===== src/rtl/int_to_fp.sv =====
// int_to_fp: 8-bit sign-magnitude integer to 13-bit {sign, exp[3:0], frac[7:0]} float, iterative normalization.
// Define INT_TO_FP_FAST_NORM_EN to normalize up to two bits per clock (same results, shorter latency).
module int_to_fp (
    input  logic        clk,
    input  logic        rst_n,
    input  logic [7:0]  i_int,
    input  logic        in_valid,
    output logic        in_ready,
    output logic [12:0] o_fp,
    output logic        o_zero,
    output logic        out_valid,
    input  logic        out_ready
);
    typedef enum logic [1:0] {IDLE, NORM, DONE} state_t;
    state_t      state_q, state_d;
    logic        sign_q, sign_d;
    logic [3:0]  exp_q, exp_d;
    logic [7:0]  frac_q, frac_d;
    always_comb begin
        state_d = state_q;
        sign_d  = sign_q;
        exp_d   = exp_q;
        frac_d  = frac_q;
        case (state_q)
            IDLE: if (in_valid) begin
                sign_d  = i_int[7];
                frac_d  = {i_int[6:0], 1'b0};
                exp_d   = 4'd7;
                state_d = NORM;
            end
            NORM: if (frac_q == 8'd0) begin
                // negative zero is canonicalized to +0
                exp_d   = 4'd0;
                sign_d  = 1'b0;
                state_d = DONE;
            end else if (frac_q[7]) begin
                state_d = DONE;
`ifdef INT_TO_FP_FAST_NORM_EN
            end else if (!frac_q[6]) begin
                frac_d  = {frac_q[5:0], 2'b00};
                exp_d   = exp_q - 4'd2;
`endif
            end else begin
                frac_d  = {frac_q[6:0], 1'b0};
                exp_d   = exp_q - 4'd1;
            end
            DONE: if (out_ready) state_d = IDLE;
            default: state_d = IDLE;
        endcase
    end
    always_ff @(posedge clk or negedge rst_n) begin
        if (!rst_n) begin
            state_q <= IDLE;
            sign_q  <= 1'b0;
            exp_q   <= 4'd0;
            frac_q  <= 8'd0;
        end else begin
            state_q <= state_d;
            sign_q  <= sign_d;
            exp_q   <= exp_d;
            frac_q  <= frac_d;
        end
    end
    assign in_ready  = (state_q == IDLE);
    assign out_valid = (state_q == DONE);
    assign o_fp      = {sign_q, exp_q, frac_q};
    assign o_zero    = out_valid && (frac_q == 8'd0);
endmodule


===== config.mk =====
export PLATFORM = ihp-sg13g2
export DESIGN_NAME = int_to_fp
export DESIGN_NICKNAME = d
export VERILOG_FILES = /design/src/rtl/int_to_fp.sv
export SDC_FILE = /design/constraint.sdc
export NUM_CORES = 1
export LEC_CHECK = 0
export BUFFER_PORTS_ARGS = -buffer_cell sg13g2_buf_2
export CORE_AREA = 35 35 98 101
export CTS_CLUSTER_DIAMETER = 80
export CTS_CLUSTER_SIZE = 8
export DETAILED_ROUTE_END_ITERATION = 12
export DIE_AREA = 0 0 133 136
export MAX_ROUTING_LAYER = Metal4
export PLACE_DENSITY = 0.65
export SYNTH_ARGS = -nofsm -noshare
export SYNTH_HDL_FRONTEND = slang
export SYNTH_SLANG_ARGS = --single-unit

===== constraint.sdc =====
create_clock -name clk -period 1.7 [get_ports clk]
set_clock_uncertainty 0.2 [all_clocks]
set_input_delay 0 -clock clk [delete_from_list [all_inputs] [get_ports clk]]
set_output_delay 0 -clock clk [all_outputs]
set_load 0.03 [all_outputs]

===== ihp-sg13g2_excerpts/config.mk =====
# Some lines of ihp-sg13g2/config.mk
# A value set with ?= is a default, which the design's own settings replace.
export DONT_USE_CELLS += \
sg13g2_lgcp_1 \
sg13g2_sighold \
sg13g2_slgcp_1 \
sg13g2_dfrbp_2
export IO_PLACER_V ?= Metal2
export IO_PLACER_H ?= Metal3
export MIN_ROUTING_LAYER    ?= Metal2
export MAX_ROUTING_LAYER    ?= Metal5

===== ihp-sg13g2_excerpts/tech.lef =====
# Some lines of ihp-sg13g2/lef/sg13g2_tech.lef
LAYER Metal2
  TYPE ROUTING ;
  DIRECTION VERTICAL ;
  PITCH 0.48 ;
  WIDTH 0.20 ;
END Metal2
LAYER Metal3
  TYPE ROUTING ;
  DIRECTION HORIZONTAL ;
  PITCH 0.42 ;
  WIDTH 0.20 ;
END Metal3
LAYER Metal4
  TYPE ROUTING ;
  DIRECTION VERTICAL ;
  PITCH 0.48 ;
  WIDTH 0.20 ;
END Metal4
LAYER Metal5
  TYPE ROUTING ;
  DIRECTION HORIZONTAL ;
  PITCH 0.42 ;
  WIDTH 0.20 ;
END Metal5
# Some lines of ihp-sg13g2/lef/sg13g2_stdcell.lef
SITE CoreSite
  CLASS CORE ;
  SIZE 0.48 BY 3.78 ;
END CoreSite

===== ihp-sg13g2_excerpts/setRC.tcl =====
# Some lines of ihp-sg13g2/setRC.tcl
# Resistance in kohm and capacitance in pF, per um of wire. Final timing uses extracted values instead.
set_layer_rc -layer Metal2 -resistance 2.53519E-03 -capacitance 1.69121E-04
set_layer_rc -layer Metal3 -resistance 1.54329E-03 -capacitance 1.82832E-04
set_layer_rc -layer Metal4 -resistance 6.31424E-04 -capacitance 1.66454E-04
set_layer_rc -layer Metal5 -resistance 6.84051E-04 -capacitance 8.57431E-05
set_wire_rc -signal -resistance 2.07259E-03 -capacitance 1.73072E-04
set_wire_rc -clock -resistance 2.48603E-03 -capacitance 1.44812E-04

===== ihp-sg13g2_excerpts/cells.lib =====
/* An excerpt, not the whole library; the values are those that the flow read. Cells: for some kinds
   of gate, the type with the most total area after synthesis of the first run. Some cells of the
   worst setup path after synthesis of the first run are included. Delay tables are given for some
   arcs of that path. Further tables are examples, with their first few index points only. Other
   cells, attributes and tables are omitted. */
/* ihp-sg13g2/lib/sg13g2_stdcell_typ_1p20V_25C.lib */
library (sg13g2_stdcell_typ_1p20V_25C) {
  delay_model : table_lookup;
  capacitive_load_unit (1,pf);
  leakage_power_unit : "1pW";
  time_unit : "1ns";
  voltage_unit : "1V";
  nom_temperature : 25;
  nom_voltage : 1.2;
  operating_conditions (sg13g2_stdcell_typ_1p20V_25C) {
    process : 1;
    temperature : 25;
    voltage : 1.2;
  }
  power_lut_template (POWER_7x7ds1) {
    variable_1 : input_transition_time;
    variable_2 : total_output_net_capacitance;
  }
  lu_table_template (TIMING_DELAY_7x7ds1) {
    variable_1 : input_net_transition;
    variable_2 : total_output_net_capacitance;
  }
  power_lut_template (passive_POWER_7x1ds1) {
    variable_1 : input_transition_time;
  }
  cell (sg13g2_a22oi_1) {
    area : 10.8486;
    cell_leakage_power : 138.865;
    pin (Y) {
      direction : "output";
      function : "!((A1*A2)+(B1*B2))";
    }
    pin (A1) {
      direction : "input";
      capacitance : 0.00310361;
    }
    pin (A2) {
      direction : "input";
      capacitance : 0.00309569;
    }
    pin (B1) {
      direction : "input";
      capacitance : 0.00303787;
    }
    pin (B2) {
      direction : "input";
      capacitance : 0.00301539;
    }
  }
  cell (sg13g2_dfrbpq_1) {
    area : 48.9888;
    cell_leakage_power : 510.516;
    pin (Q) {
      direction : "output";
      function : "IQ";
      timing () {
        related_pin : "CLK";
        timing_sense : non_unate;
        timing_type : rising_edge;
        cell_rise (TIMING_DELAY_7x7ds1) {
          index_1 ("0.0186, 0.0966, 0.174, 0.3294, 0.6408, 1.263, 2.5074");
          index_2 ("0.001, 0.0234, 0.039, 0.0648, 0.108, 0.18, 0.3");
          values ( \
            "0.156312, 0.221556, 0.264872, 0.336742, 0.456284, 0.655461, 0.98727", \
            "0.193883, 0.259702, 0.303134, 0.374646, 0.494267, 0.693571, 1.02603", \
            "0.219552, 0.28525, 0.328671, 0.400172, 0.519756, 0.718981, 1.05283", \
            "0.258003, 0.323679, 0.367198, 0.438686, 0.558207, 0.75734, 1.0894", \
            "0.313349, 0.378983, 0.422406, 0.494019, 0.613563, 0.812697, 1.14462", \
            "0.389671, 0.455303, 0.498808, 0.570266, 0.689911, 0.889149, 1.22102", \
            "0.492522, 0.55849, 0.601935, 0.673454, 0.793027, 0.992345, 1.32417" \
          );
        }
      }
    }
    pin (CLK) {
      direction : "input";
      capacitance : 0.00276968;
      internal_power () {
        rise_power (passive_POWER_7x1ds1) {
          index_1 ("0.0186, 0.0966");
          values ( \
            "0.0110468, 0.0106605" \
          );
        }
      }
    }
    pin (D) {
      direction : "input";
      capacitance : 0.00141962;
    }
    pin (RESET_B) {
      direction : "input";
      capacitance : 0.00508666;
    }
    ff (IQ,IQN) {
      clear : "RESET_B'";
      clocked_on : "CLK";
      next_state : "D";
    }
  }
  cell (sg13g2_o21ai_1) {
    area : 9.072;
    cell_leakage_power : 126.64;
    pin (Y) {
      direction : "output";
      function : "!((A1+A2)*B1)";
      timing () {
        related_pin : "A1";
        timing_sense : negative_unate;
        timing_type : combinational;
        cell_rise (TIMING_DELAY_7x7ds1) {
          index_1 ("0.0186, 0.0966, 0.174, 0.3294, 0.6408, 1.263, 2.5074");
          index_2 ("0.001, 0.0234, 0.039, 0.0648, 0.108, 0.18, 0.3");
          values ( \
            "0.0668415, 0.223627, 0.330984, 0.508018, 0.804765, 1.29807, 2.12143", \
            "0.0953483, 0.256032, 0.363672, 0.540956, 0.837477, 1.33134, 2.15476", \
            "0.113884, 0.283765, 0.391799, 0.569293, 0.86581, 1.36012, 2.18272", \
            "0.14018, 0.334521, 0.447091, 0.626565, 0.923634, 1.41808, 2.24234", \
            "0.177062, 0.419033, 0.545726, 0.737104, 1.04045, 1.5361, 2.35958", \
            "0.230108, 0.545586, 0.69841, 0.92049, 1.25197, 1.76604, 2.59242", \
            "0.311662, 0.729801, 0.929623, 1.20332, 1.59581, 2.17108, 3.04503" \
          );
        }
      }
      internal_power () {
        related_pin : "B1";
        rise_power (POWER_7x7ds1) {
          index_1 ("0.0186, 0.0966, 0.174");
          index_2 ("0.001, 0.0234");
          values ( \
            "0.00172614, 0.00224959", \
            "0.00156982, 0.00200902", \
            "0.00172095, 0.00186158" \
          );
        }
      }
    }
    pin (A1) {
      direction : "input";
      capacitance : 0.00337155;
    }
    pin (A2) {
      direction : "input";
      capacitance : 0.0033406;
    }
    pin (B1) {
      direction : "input";
      capacitance : 0.00320963;
    }
  }
}

# Cells and area after synthesis of the first run, for the excerpt's cell types
# synth_cell_usage
cell	count	area_um2
dfrbpq_1	14	685.8
o21ai_1	12	108.9
a22oi_1	8	86.8
other types (19)	56	535.2
total	90	1416.7

# Slew, load and delay along the worst setup path after synthesis of the first run
# No wires, ideal clock.
# synth_path_start
kind	register to register
launch_clk_at_ns	0.0000
# synth_arcs
cell	pins	edge_in_out	input_transition_ns	fanout	load_cap_pF	arc_delay_ns	out_arrival_ns
dfrbpq_1	CLK->Q	rise->rise	0.0000	7	0.0483	0.2817	0.2817
nor2b_1	A->Y	rise->fall	0.2029	1	0.0033	0.0680	0.3497
o21ai_1	A1->Y	fall->rise	0.0492	7	0.0205	0.2160	0.5657
a21o_1	B1->X	rise->rise	0.2348	1	0.0087	0.1446	0.7103
buf_8	A->X	rise->rise	0.0548	6	0.0251	0.0829	0.7932
mux2_1	S->X	rise->fall	0.0276	1	0.0014	0.1437	0.9369
# synth_capture
t_arrival_ns	0.9369
required_ns	1.3773
setup_slack_ns	0.4404

==> metrics.md, run 1 <==
| Metric | Value |
|---|---|
| Status | completed |
| Clock-pin slew on the worst setup and hold paths | 0.08 ns |
| Mean Syn Cell Area | 15.7 µm² |
| DR vias/cell | 5.62 |
| Die area | 18,100 µm² |
| Worst-path maximum fanout | 4 |
| Final antenna-violating net count | 0 |
| Tot Pwr | 1.45 mW |
| Worst slew margin | 90.7% |
| Post-synthesis cell area | 1420 µm² |
| VDD IR-drop max | 3.59 mV |
| Port bufs | 26 |
| RSZ-0062 raised after global routing | no |
| Yosys Warn Count | 1 |
| Setup WS post-layout | 0.344 ns |
| Final wirelength | 3630 µm |
| Post-CTS Repair Setup Buffers | 0 |
| Pins over their fanout limit | 0 |
| Worst Path Arrival | 1.20 ns |
| DRC | 0 |
| Metal2 Wirelength | 1940 µm |
| Setup CP Type | in2reg |
| Area leader, netlist | dfrbpq_1 |
| Syn Inst Count | 90 |
| Required @ worst endpoint | 1.55 ns |
| First-pass GRT wire length | 5380 µm |
| Seq/Total Area, Yosys | 48.4% |
| Crit path time final | 1.36 ns |
| Clock Tree Buf Depth | 2 |
| Hold depth | 3 |
| Well Taps | 0 |
| Vias in the first global route | 790 |
| Number of cells on the worst reg-to-reg path | 5 |
| Chip height | 136 µm |
| CP Capture Type | flop |
| P per Cell Area | 773 nW/µm² |
| H-tree lvl count | 1 |
| Post-synth top area share | 48.4% |
| Leak | 131 nW |
| Period utilization | 79.8% |
| Worst slew pin tran | 0.233 ns |
| IO Count | 28 |
| Initial Util | 37.3% |
| Number of library cell types mapped by synthesis | 22 |
| FF-to-FF setup slack | 0.36 ns |
| Synth area leaders | dfrbpq_1 (48%), o21ai_1 (7.7%), a22oi_1 (6.1%), a21o_1 (5.4%), nor2b_1 (4.5%) |
| FF-to-FF End | sign_q$_DFFE_PN0P_ |
| Setup crit start kind | input port |
| Die Wd | 133 µm |
| Pin count of the biggest net entering global routing | 9 |
| Grt total ovfl | 0 |
| DP Worst Slack | 0.384 ns |
| Core area | 3800 µm² |
| Initial antenna violation count | 0 |
| Metal3 wire len | 1670 µm |
| Final setup viols | 0 |
| Crit path to | sign_q$_DFFE_PN0P_ |
| Final Hold Viols | 0 |
| Synth Register Bits | 14 |
| First-pass iteration count of the detailed router | 4 |
| WL Metal4 | 26 µm |
| Nets | 146 |
| Fraction of layout instances using a drive strength above 1 | 22.7% |
| Total negative slack | 0 ns |
| Routed wire per std cell | 27.5 µm |
| 1st-iter DRT viols | 74 |
| Hold WC Path Type | in2reg |
| R2r startpoint | state_q[1]$_DFFE_PN0P_ |
| Max-cap violations | 0 |
| Clk sinks | 14 |
| Detailed Place HPWL | 2930 µm |
| TritonCTS Buffers | 3 |
| GRT Total Usage | 3.80% |
| Clk Latency, worst-skew pair | 0.17 ns |
| TritonCTS clock tree | built |
| Max Clock Freq | 737 MHz |
| GP Congestion | 0.597 |
| Total inserted antenna cells | 0 |
| Std-Cell Rows | 16 |
| Via count | 742 |
| Mapped Nets | 102 |
| Clock Tree Root | buf_2 |
| Crit. Startpoint | in_valid |
| Layout area overhead | 32.8% |
| Final Max Slew Viols | 0 |
| Post-cts sizing count | 0 |
[stage by stage]
step | std cells | hold slack (ns) | util (%) | cell area (µm²)
after floorplan | 90 | -0.118 | - | 1420
after global placement | 115 | -0.0566 | 42.7 | 1630
after detailed placement | 115 | -0.0426 | 42.7 | 1630
after CTS | 132 | 0.114 | 49.5 | 1880
after global routing | 132 | 0.129 | 49.5 | 1880
final | 132 | 0.120 | 49.5 | 1880
[state kept, by name, summed over array words and instances (netlist names)]
register / flops
frac_q: 7
sign_q: 1
state_q: 2
exp_q: 4
[kinds of logic after synthesis]
logic type      synth area share [%]
flops                           48.4
other cells                    0.512
compound gates                  20.5
mux                             3.84
buf+inv                         8.32
simple gates                    18.4
[critical path, stage by stage]
cell	delay [ns]
dlygate4sd3_1	0.34
buf_2	0.09
nor2b_1	0.14
a22oi_1	0.09
dlygate4sd3_1	0.40
or2_1	0.11
o21ai_1	0.04
[worst min path at each step]
stage	start	to	slack [ns]
3_3_place_gp	out_ready	state_q[1]$_DFFE_PN0P_	-0.06
2_1_floorplan	out_ready	state_q[1]$_DFFE_PN0P_	-0.12
6_report	out_ready	state_q[1]$_DFFE_PN0P_	0.12
3_5_place_dp	out_ready	state_q[1]$_DFFE_PN0P_	-0.04
4_1_cts	out_ready	state_q[1]$_DFFE_PN0P_	0.11
5_1_grt	out_ready	state_q[1]$_DFFE_PN0P_	0.13
[layout by cell type, fill, tap and decap left out, drive strengths merged, types with 6 or more instances in the layout]
cell,n
buf,34
a21o,6
dfrbpq,14
a22oi,8
o21ai,12
nand2,6
nor2b,7
inv,10
dlygate4sd3,14
[power breakdown]
part	switching (mW)	internal [mW]	total (mW)
registers	0.102	0.627	0.729
clock network	0.0631	0.0356	0.0988
logic	0.362	0.264	0.626
total	0.528	0.927	1.45
[synth_stat cells]
cell      count
a21o_1        6
tielo         1
buf_8         1
a21oi_1       2
dfrbpq_1     14
or4_1         2
nor2b_1       7
a22oi_1       8
buf_2         2
nor3_2        1
inv_1        10
nor2_1        2
mux2_1        3
and2_1        1
or2_1         2
buf_1         3
nand2_1       6
nand4_1       2
nand2b_1      3
nand3_1       1
o21ai_1      12
nor3_1        1
[area by class of cell]
class                      instances  area, µm²
inverter                          10       54.4
clock buffer                       3       27.2
timing repair buffer              45        501
sequential                        14        686
fill                             233       1920
tie                                1       7.26
multi-input combinational         59        606
[timing repair]
action,CTS,global route
endpoints found under the setup margin,0,0
hold buffers,14,0
endpoints found under the hold margin,16,0
[per-layer routing]
| layer | share of wire (%) | up-vias | GRT usage, % |
|---|---|---|---|
| Metal3 | 46 | 4 | 4.81 |
| Metal4 | 0.72 | 0 | 0 |
| Metal5 | 0 | - | - |
| Metal1 | - | 401 | - |
| Metal2 | 53 | 337 | 6.29 |
No activity file was read; power rests on OpenSTA's default activity.
==> run 2, diff against run 1 <==
Clock period 1.7 ns to 1.25 ns, I/O delays scaled along.
==> run 2 against run 1 <==
  * Worst setup slack worse by 0.34 ns
  * Hold slack improved by 0.012 ns
  * Clock power rose by 43%
  * Flip-flop and latch count unchanged
  * Critical path depth decreased by 2
  * Utilization rose by 1.1 points
  * First-iteration DRC count down 50%
  * Highest routed layer unchanged
  * Total power is 38% higher
  * Combinational power up 43%
==> metrics.md, run 2 (synthesized netlist as in run 1, its figures left out) <==
| Metric | Value |
|---|---|
| Status | completed |
| Hold Path End | state_q[1]$_DFFE_PN0P_ |
| VDD IR-drop max | 15.5 mV (+330%) |
| Most frequent cells in the layout | buf_2 (33), dfrbpq_1 (13), o21ai_1 (12), dlygate4sd3_1 (11), inv_1 (9) |
| FF-to-FF setup slack | 0.007 ns (-0.35 ns) |
| Pins over their fanout limit | 0 (unchanged) |
| Final setup viols | 0 (unchanged) |
| Max reg flops | 7 (unchanged) |
| Total negative slack | 0 ns (unchanged) |
| Vias in the first global route | 770 (-2.5%) |
| Core Util, Final | 50.6% (+1.1 points) |
| Fin cells | 136 (+3.0%) |
| Required @ worst endpoint | 1.11 ns (-0.44 ns) |
| Routed wire per std cell | 26.0 µm (-5.4%) |
| Final wirelength | 3540 µm (-2.5%) |
| Chip height | 136 µm (unchanged) |
| Layout area overhead | 35.9% |
| Clock Tree Buf Depth | 2 (unchanged) |
| Max Clock Freq | 804 MHz |
| Grt total ovfl | 0 (unchanged) |
| DR vias/cell | 5.67 (+0.85%) |
| Std-Cell Rows | 16 (unchanged) |
| Detailed Place HPWL | 2850 µm (-2.4%) |
| Nets | 149 (+2.1%) |
| Final antenna-violating net count | 0 (unchanged) |
| FF-to-FF End | exp_q[1]$_DFFE_PN0P_ |
| Worst hold start | out_ready |
| Worst Path Arrival | 1.10 ns (-0.10 ns) |
| Die area | 18,100 µm² (unchanged) |
| Well Taps | 0 (unchanged) |
| Fraction of layout instances using a drive strength above 1 | 30.1% (+7.4 points) |
| Setup crit start kind | flop |
| DRC | 0 (unchanged) |
| Worst slew margin | 90.9% (+0.23 points) |
| RSZ-0062 raised after global routing | yes |
| Clk Latency, worst-skew pair | 0.17 ns (about the same) |
| Hold depth | 3 (unchanged) |
| Max-cap violations | 0 (unchanged) |
| Worst-path maximum fanout | 5 (+1) |
| Clock Tree Root | buf_2 |
| Tot Pwr | 2.01 mW (+38%) |
| Final Max Slew Viols | 0 (unchanged) |
| First-pass iteration count of the detailed router | 4 (unchanged) |
| Period utilization | 99.4% |
| TritonCTS Buffers | 3 (unchanged) |
| Pin count of the biggest net entering global routing | 9 (unchanged) |
| Largest Register | frac_q |
| Worst slew pin tran | 0.228 ns (-0.00575 ns) |
| Placed cells | 119 (+3.5%) |
| Most common cell after layout, fill and taps aside | buf_2 |
| First-pass GRT wire length | 5170 µm (-3.9%) |
| H-tree lvl count | 1 (unchanged) |
| Leak | 132 nW (+0.11%) |
| P per Cell Area | 1040 nW/µm² (+35%) |
| Number of cells on the worst reg-to-reg path | 5 (unchanged) |
| Initial Util | 37.3% (unchanged) |
| Core area | 3800 µm² (unchanged) |
| Total inserted antenna cells | 0 (unchanged) |
| 1st-iter DRT viols | 37 (-50%) |
| Clk sinks | 14 (unchanged) |
| Setup CP Type | reg2reg |
| TritonCTS clock tree | built |
| CP Capture Type | flop |
| Crit. Startpoint | frac_q[1]$_DFFE_PN0P_ |
| Final Hold Viols | 0 (unchanged) |
| Crit path time final | 1.24 ns |
| GP Congestion | 0.603 (+0.87%) |
| Hold WC Path Type | in2reg |
| Initial antenna violation count | 0 (unchanged) |
| R2r startpoint | frac_q[1]$_DFFE_PN0P_ |
| Largest regs | frac_q x7, exp_q x4, state_q x2 |
| IO Count | 28 (unchanged) |
| GRT Total Usage | 3.66% (-0.14 points) |
| Via count | 771 (+3.9%) |
| Die Wd | 133 µm (unchanged) |
| Clock-pin slew on the worst setup and hold paths | 0.07 ns (about the same) |
| Port bufs | 26 (unchanged) |
[run 2: area by class of cell]
type                    count  area, µm²
flip-flops and latches     14        688
repair buffers             48        519
clock buffers               4       34.5
tie cells                   1       7.26
fillers                   212       1880
multi-input cells          59        621
inverters                  10       56.2
[run 2: routing by layer]
metal	up-vias	routed length [µm]	track usage [%]
Metal3	14	1540	4.26
Metal5	-	0	-
Metal2	348	1960	6.54
Metal1	409	-	-
Metal4	0	40	0
[run 2: stage by stage]
step	hold slack (ns)	instance area (µm²)	setup WS, ns
after floorplan	-0.118	1420	0.000746
after global placement	-0.0566	1660	0.0748
after detailed placement	-0.0537	1660	0.0302
after CTS	0.123	1890	-0.0230
after global routing	0.128	1930	-0.0357
final	0.133	1930	0.00697
[run 2: repair_timing]
| item | CTS | global route |
|---|---|---|
| pin swaps | 2 | 2 |
| resized for setup | 1 | 9 |
| endpoints found under the hold margin | 16 | 0 |
| setup buffers | 2 | 0 |
| hold buffers | 11 | 0 |
| setup endpoints to repair | 2 | 10 |
[run 2: critical path: stages, from the launching register on]
cell	delay [ns]
dfrbpq_1	0.19
or4_1	0.24
or4_1	0.23
buf_2	0.13
o21ai_1	0.05
a22oi_1	0.09
[run 2: worst max path at each step]
stage / to / slack (ns) / depth (start not counted)
after floorplan: frac_q[3]$_DFFE_PN0P_ / 0.0007 / 5
after CTS: o_zero / -0.02 / 4
after global routing: exp_q[2]$_DFFE_PN0P_ / -0.04 / 5
final: exp_q[1]$_DFFE_PN0P_ / 0.007 / 5
after global placement: frac_q[5]$_DFFE_PN0P_ / 0.07 / 4
after detailed placement: frac_q[5]$_DFFE_PN0P_ / 0.03 / 4
[run 2: where the power goes]
group	internal, mW	switching [mW]
logic	0.373	0.523
registers	0.855	0.117
clock network	0.0571	0.0842
==> run 3, diff against run 2 <==
Clock period 1.25 ns to 1.3 ns, I/O delays scaled along.
==> run 3 against run 2 <==
  * Non-clock buffer count fell by 1
  * Critical endpoint is now frac_q[7]$_DFFE_PN0P_
  * Count of clock-buffer cells in the layout fell by 1
  * Critical path depth fell by 1
  * Critical path type unchanged
  * Highest routed layer unchanged
  * Cell count fell by 1.5%
  * Combinational power fell by 5.8%
  * Die area did not move
  * Sequential power fell by 1%
==> metrics.md, run 3 (synthesized netlist as in run 1, its figures left out) <==
| Metric | Value |
|---|---|
| Port bufs | 26 (unchanged) |
| DRC | 0 (unchanged) |
| GRT Total Usage | 3.84% (+0.18 points) |
| Fraction of layout instances using a drive strength above 1 | 29.9% (-0.30 points) |
| Clk Latency, worst-skew pair | 0.17 ns (about the same) |
| Layout area overhead | 35.0% |
| TritonCTS Buffers | 3 (unchanged) |
| Well Taps | 0 (unchanged) |
| DR vias/cell | 5.56 (-1.9%) |
| First-pass iteration count of the detailed router | 4 (unchanged) |
| DP Worst Slack | 0.0487 ns (+0.0185 ns) |
| Fin cells | 134 (-1.5%) |
| Largest regs | frac_q x7, exp_q x4, state_q x2 |
| Die Wd | 133 µm (unchanged) |
| Final antenna-violating net count | 0 (unchanged) |
| Hold WC Path Type | reg2reg |
| TritonCTS clock tree | built |
| Initial Util | 37.3% (unchanged) |
| Worst slew margin | 91.2% (+0.28 points) |
| Period utilization | 96.4% (-3.1 points) |
| Max Clock Freq | 798 MHz (-0.78%) |
| Most frequent cells in the layout | buf_2 (30), dlygate4sd3_1 (13), o21ai_1 (12), inv_1 (9), dfrbpq_1 (9) |
| Final Max Slew Viols | 0 (unchanged) |
| CP Capture Type | flop |
| Setup CP Type | reg2reg |
| Placed cells | 117 (-1.7%) |
| Crit path time final | 1.25 ns (+0.00975 ns) |
| H-tree lvl count | 1 (unchanged) |
| Worst slew pin tran | 0.221 ns (-0.00704 ns) |
| IO Count | 28 (unchanged) |
| Initial antenna violation count | 0 (unchanged) |
| Leak | 130 nW (-1.4%) |
| Routed wire per std cell | 27.1 µm (+3.9%) |
| Worst Path Arrival | 1.11 ns (about the same) |
| Largest Register | frac_q |
| VDD IR-drop max | 7.43 mV (-52%) |
| Clock Tree Root | buf_2 |
| Clk sinks | 14 (unchanged) |
| Chip height | 136 µm (unchanged) |
| Status | completed |
| Most common cell after layout, fill and taps aside | buf_2 |
| Pin count of the biggest net entering global routing | 9 (unchanged) |
| Via count | 745 (-3.4%) |
| RSZ-0062 raised after global routing | no |
| Total inserted antenna cells | 0 (unchanged) |
| Std-Cell Rows | 16 (unchanged) |
| Vias in the first global route | 771 (+0.13%) |
| Worst-path maximum fanout | 8 (+3) |
| 1st-iter DRT viols | 22 (-41%) |
| P per Cell Area | 1010 nW/µm² (-3.1%) |
| Core area | 3800 µm² (unchanged) |
| Final Hold Viols | 0 (unchanged) |
| Required @ worst endpoint | 1.16 ns (+0.05 ns) |
| Grt total ovfl | 0 (unchanged) |
| Pins over their fanout limit | 0 (unchanged) |
| Setup WS post-layout | 0.0472 ns (+0.0402 ns) |
| Max-cap violations | 0 (unchanged) |
| CP Cell Sequence | nand2b_1 -> o21ai_1 -> dlygate4sd3_1 -> a22oi_1 |
| Max reg flops | 7 (unchanged) |
| CP max stage cell | dlygate4sd3_1 |
| First-pass GRT wire length | 5440 µm (+5.3%) |
| Clock Tree Buf Depth | 2 (unchanged) |
| Max incr delay on CP | 0.41 ns (+0.17 ns) |
| Nets | 148 (-0.67%) |
| GP Congestion | 0.590 (-2.2%) |
| Detailed Place HPWL | 2750 µm (-3.8%) |
| Die area | 18,100 µm² (unchanged) |
| Final wirelength | 3630 µm (+2.4%) |
| Total negative slack | 0 ns (unchanged) |
| Final setup viols | 0 (unchanged) |
| Clock-pin slew on the worst setup and hold paths | 0.08 ns (about the same) |
| Core Util, Final | 50.3% (-0.33 points) |
| Setup crit start kind | flop |
run 3: changes by cell type in the layout (fill, tap and decap cells not counted), moves of 2 or more:
| cell | delta |
|---|---|
| dfrbpq_1 | -4 |
| dfrbpq_2 | +4 |
| buf_2 | -3 |
| dlygate4sd3_1 | +2 |
run 3: worst paths after layout:
kind | cells after the start | slack (ns) | to | startpoint
setup / recovery | 4 | 0.05 | frac_q[7]$_DFFE_PN0P_ | state_q[1]$_DFFE_PN0P_
hold / removal | 2 | 0.13 | exp_q[1]$_DFFE_PN0P_ | exp_q[1]$_DFFE_PN0P_
setup reg to reg | 4 | 0.05 | frac_q[7]$_DFFE_PN0P_ | state_q[1]$_DFFE_PN0P_
hold reg to reg | 2 | 0.13 | exp_q[1]$_DFFE_PN0P_ | exp_q[1]$_DFFE_PN0P_
max in group asynchronous | 3 | 0.38 | exp_q[3]$_DFFE_PN0P_ | rst_n
min in group asynchronous | 2 | 0.23 | frac_q[3]$_DFFE_PN0P_ | rst_n
run 3: layout make-up:
| class | count | area, µm² |
|---|---|---|
| fill | 227 | 1890 |
| clock buffer | 3 | 27.2 |
| multi-input combinational | 59 | 611 |
| inverter | 10 | 56.2 |
| sequential | 14 | 695 |
| timing repair buffer | 47 | 515 |
| tie | 1 | 7.26 |
run 3: stage by stage:
step / hold slack, ns / instance area [µm²] / total power, mW
6_report: 0.130 / 1910 / 1.94
2_1_floorplan: -0.118 / 1420 / 1.49
3_3_place_gp: -0.0569 / 1640 / 1.74
5_1_grt: 0.146 / 1910 / 2.06
4_1_cts: 0.131 / 1910 / 1.93
3_5_place_dp: -0.0547 / 1640 / 1.75
run 3: per-layer routing:
metal,up-vias,global-route usage [%],routed length (µm)
Metal1,406,-,-
Metal2,325,6.74,1940
Metal3,14,4.42,1610
Metal4,0,0.203,73
Metal5,-,-,0
run 3: where the power goes:
part           total [mW]  internal (mW)  switching (mW)
clock network       0.130         0.0466          0.0832
registers           0.962          0.833           0.129
logic               0.844          0.360           0.484
total                1.94           1.24           0.695
run 3: worst max-delay path, delay by kind of cell (launching register included):
kind / cells / cell delay, ns
AOI/OAI and AO/OA: 2 / 0.18
and+or+nand+nor: 1 / 0.11
buffers and inverters: 1 / 0.41
DFF: 1 / 0.24
run 3: repair_timing:
| item | 4_1_cts | 5_1_grt |
|---|---|---|
| setup buffers | 1 | 0 |
| hold buffers | 14 | 0 |
| resized for setup | 1 | 9 |
| hold endpoints to repair | 16 | 0 |
| setup endpoints to repair | 1 | 10 |
| pin swaps | 1 | 1 |
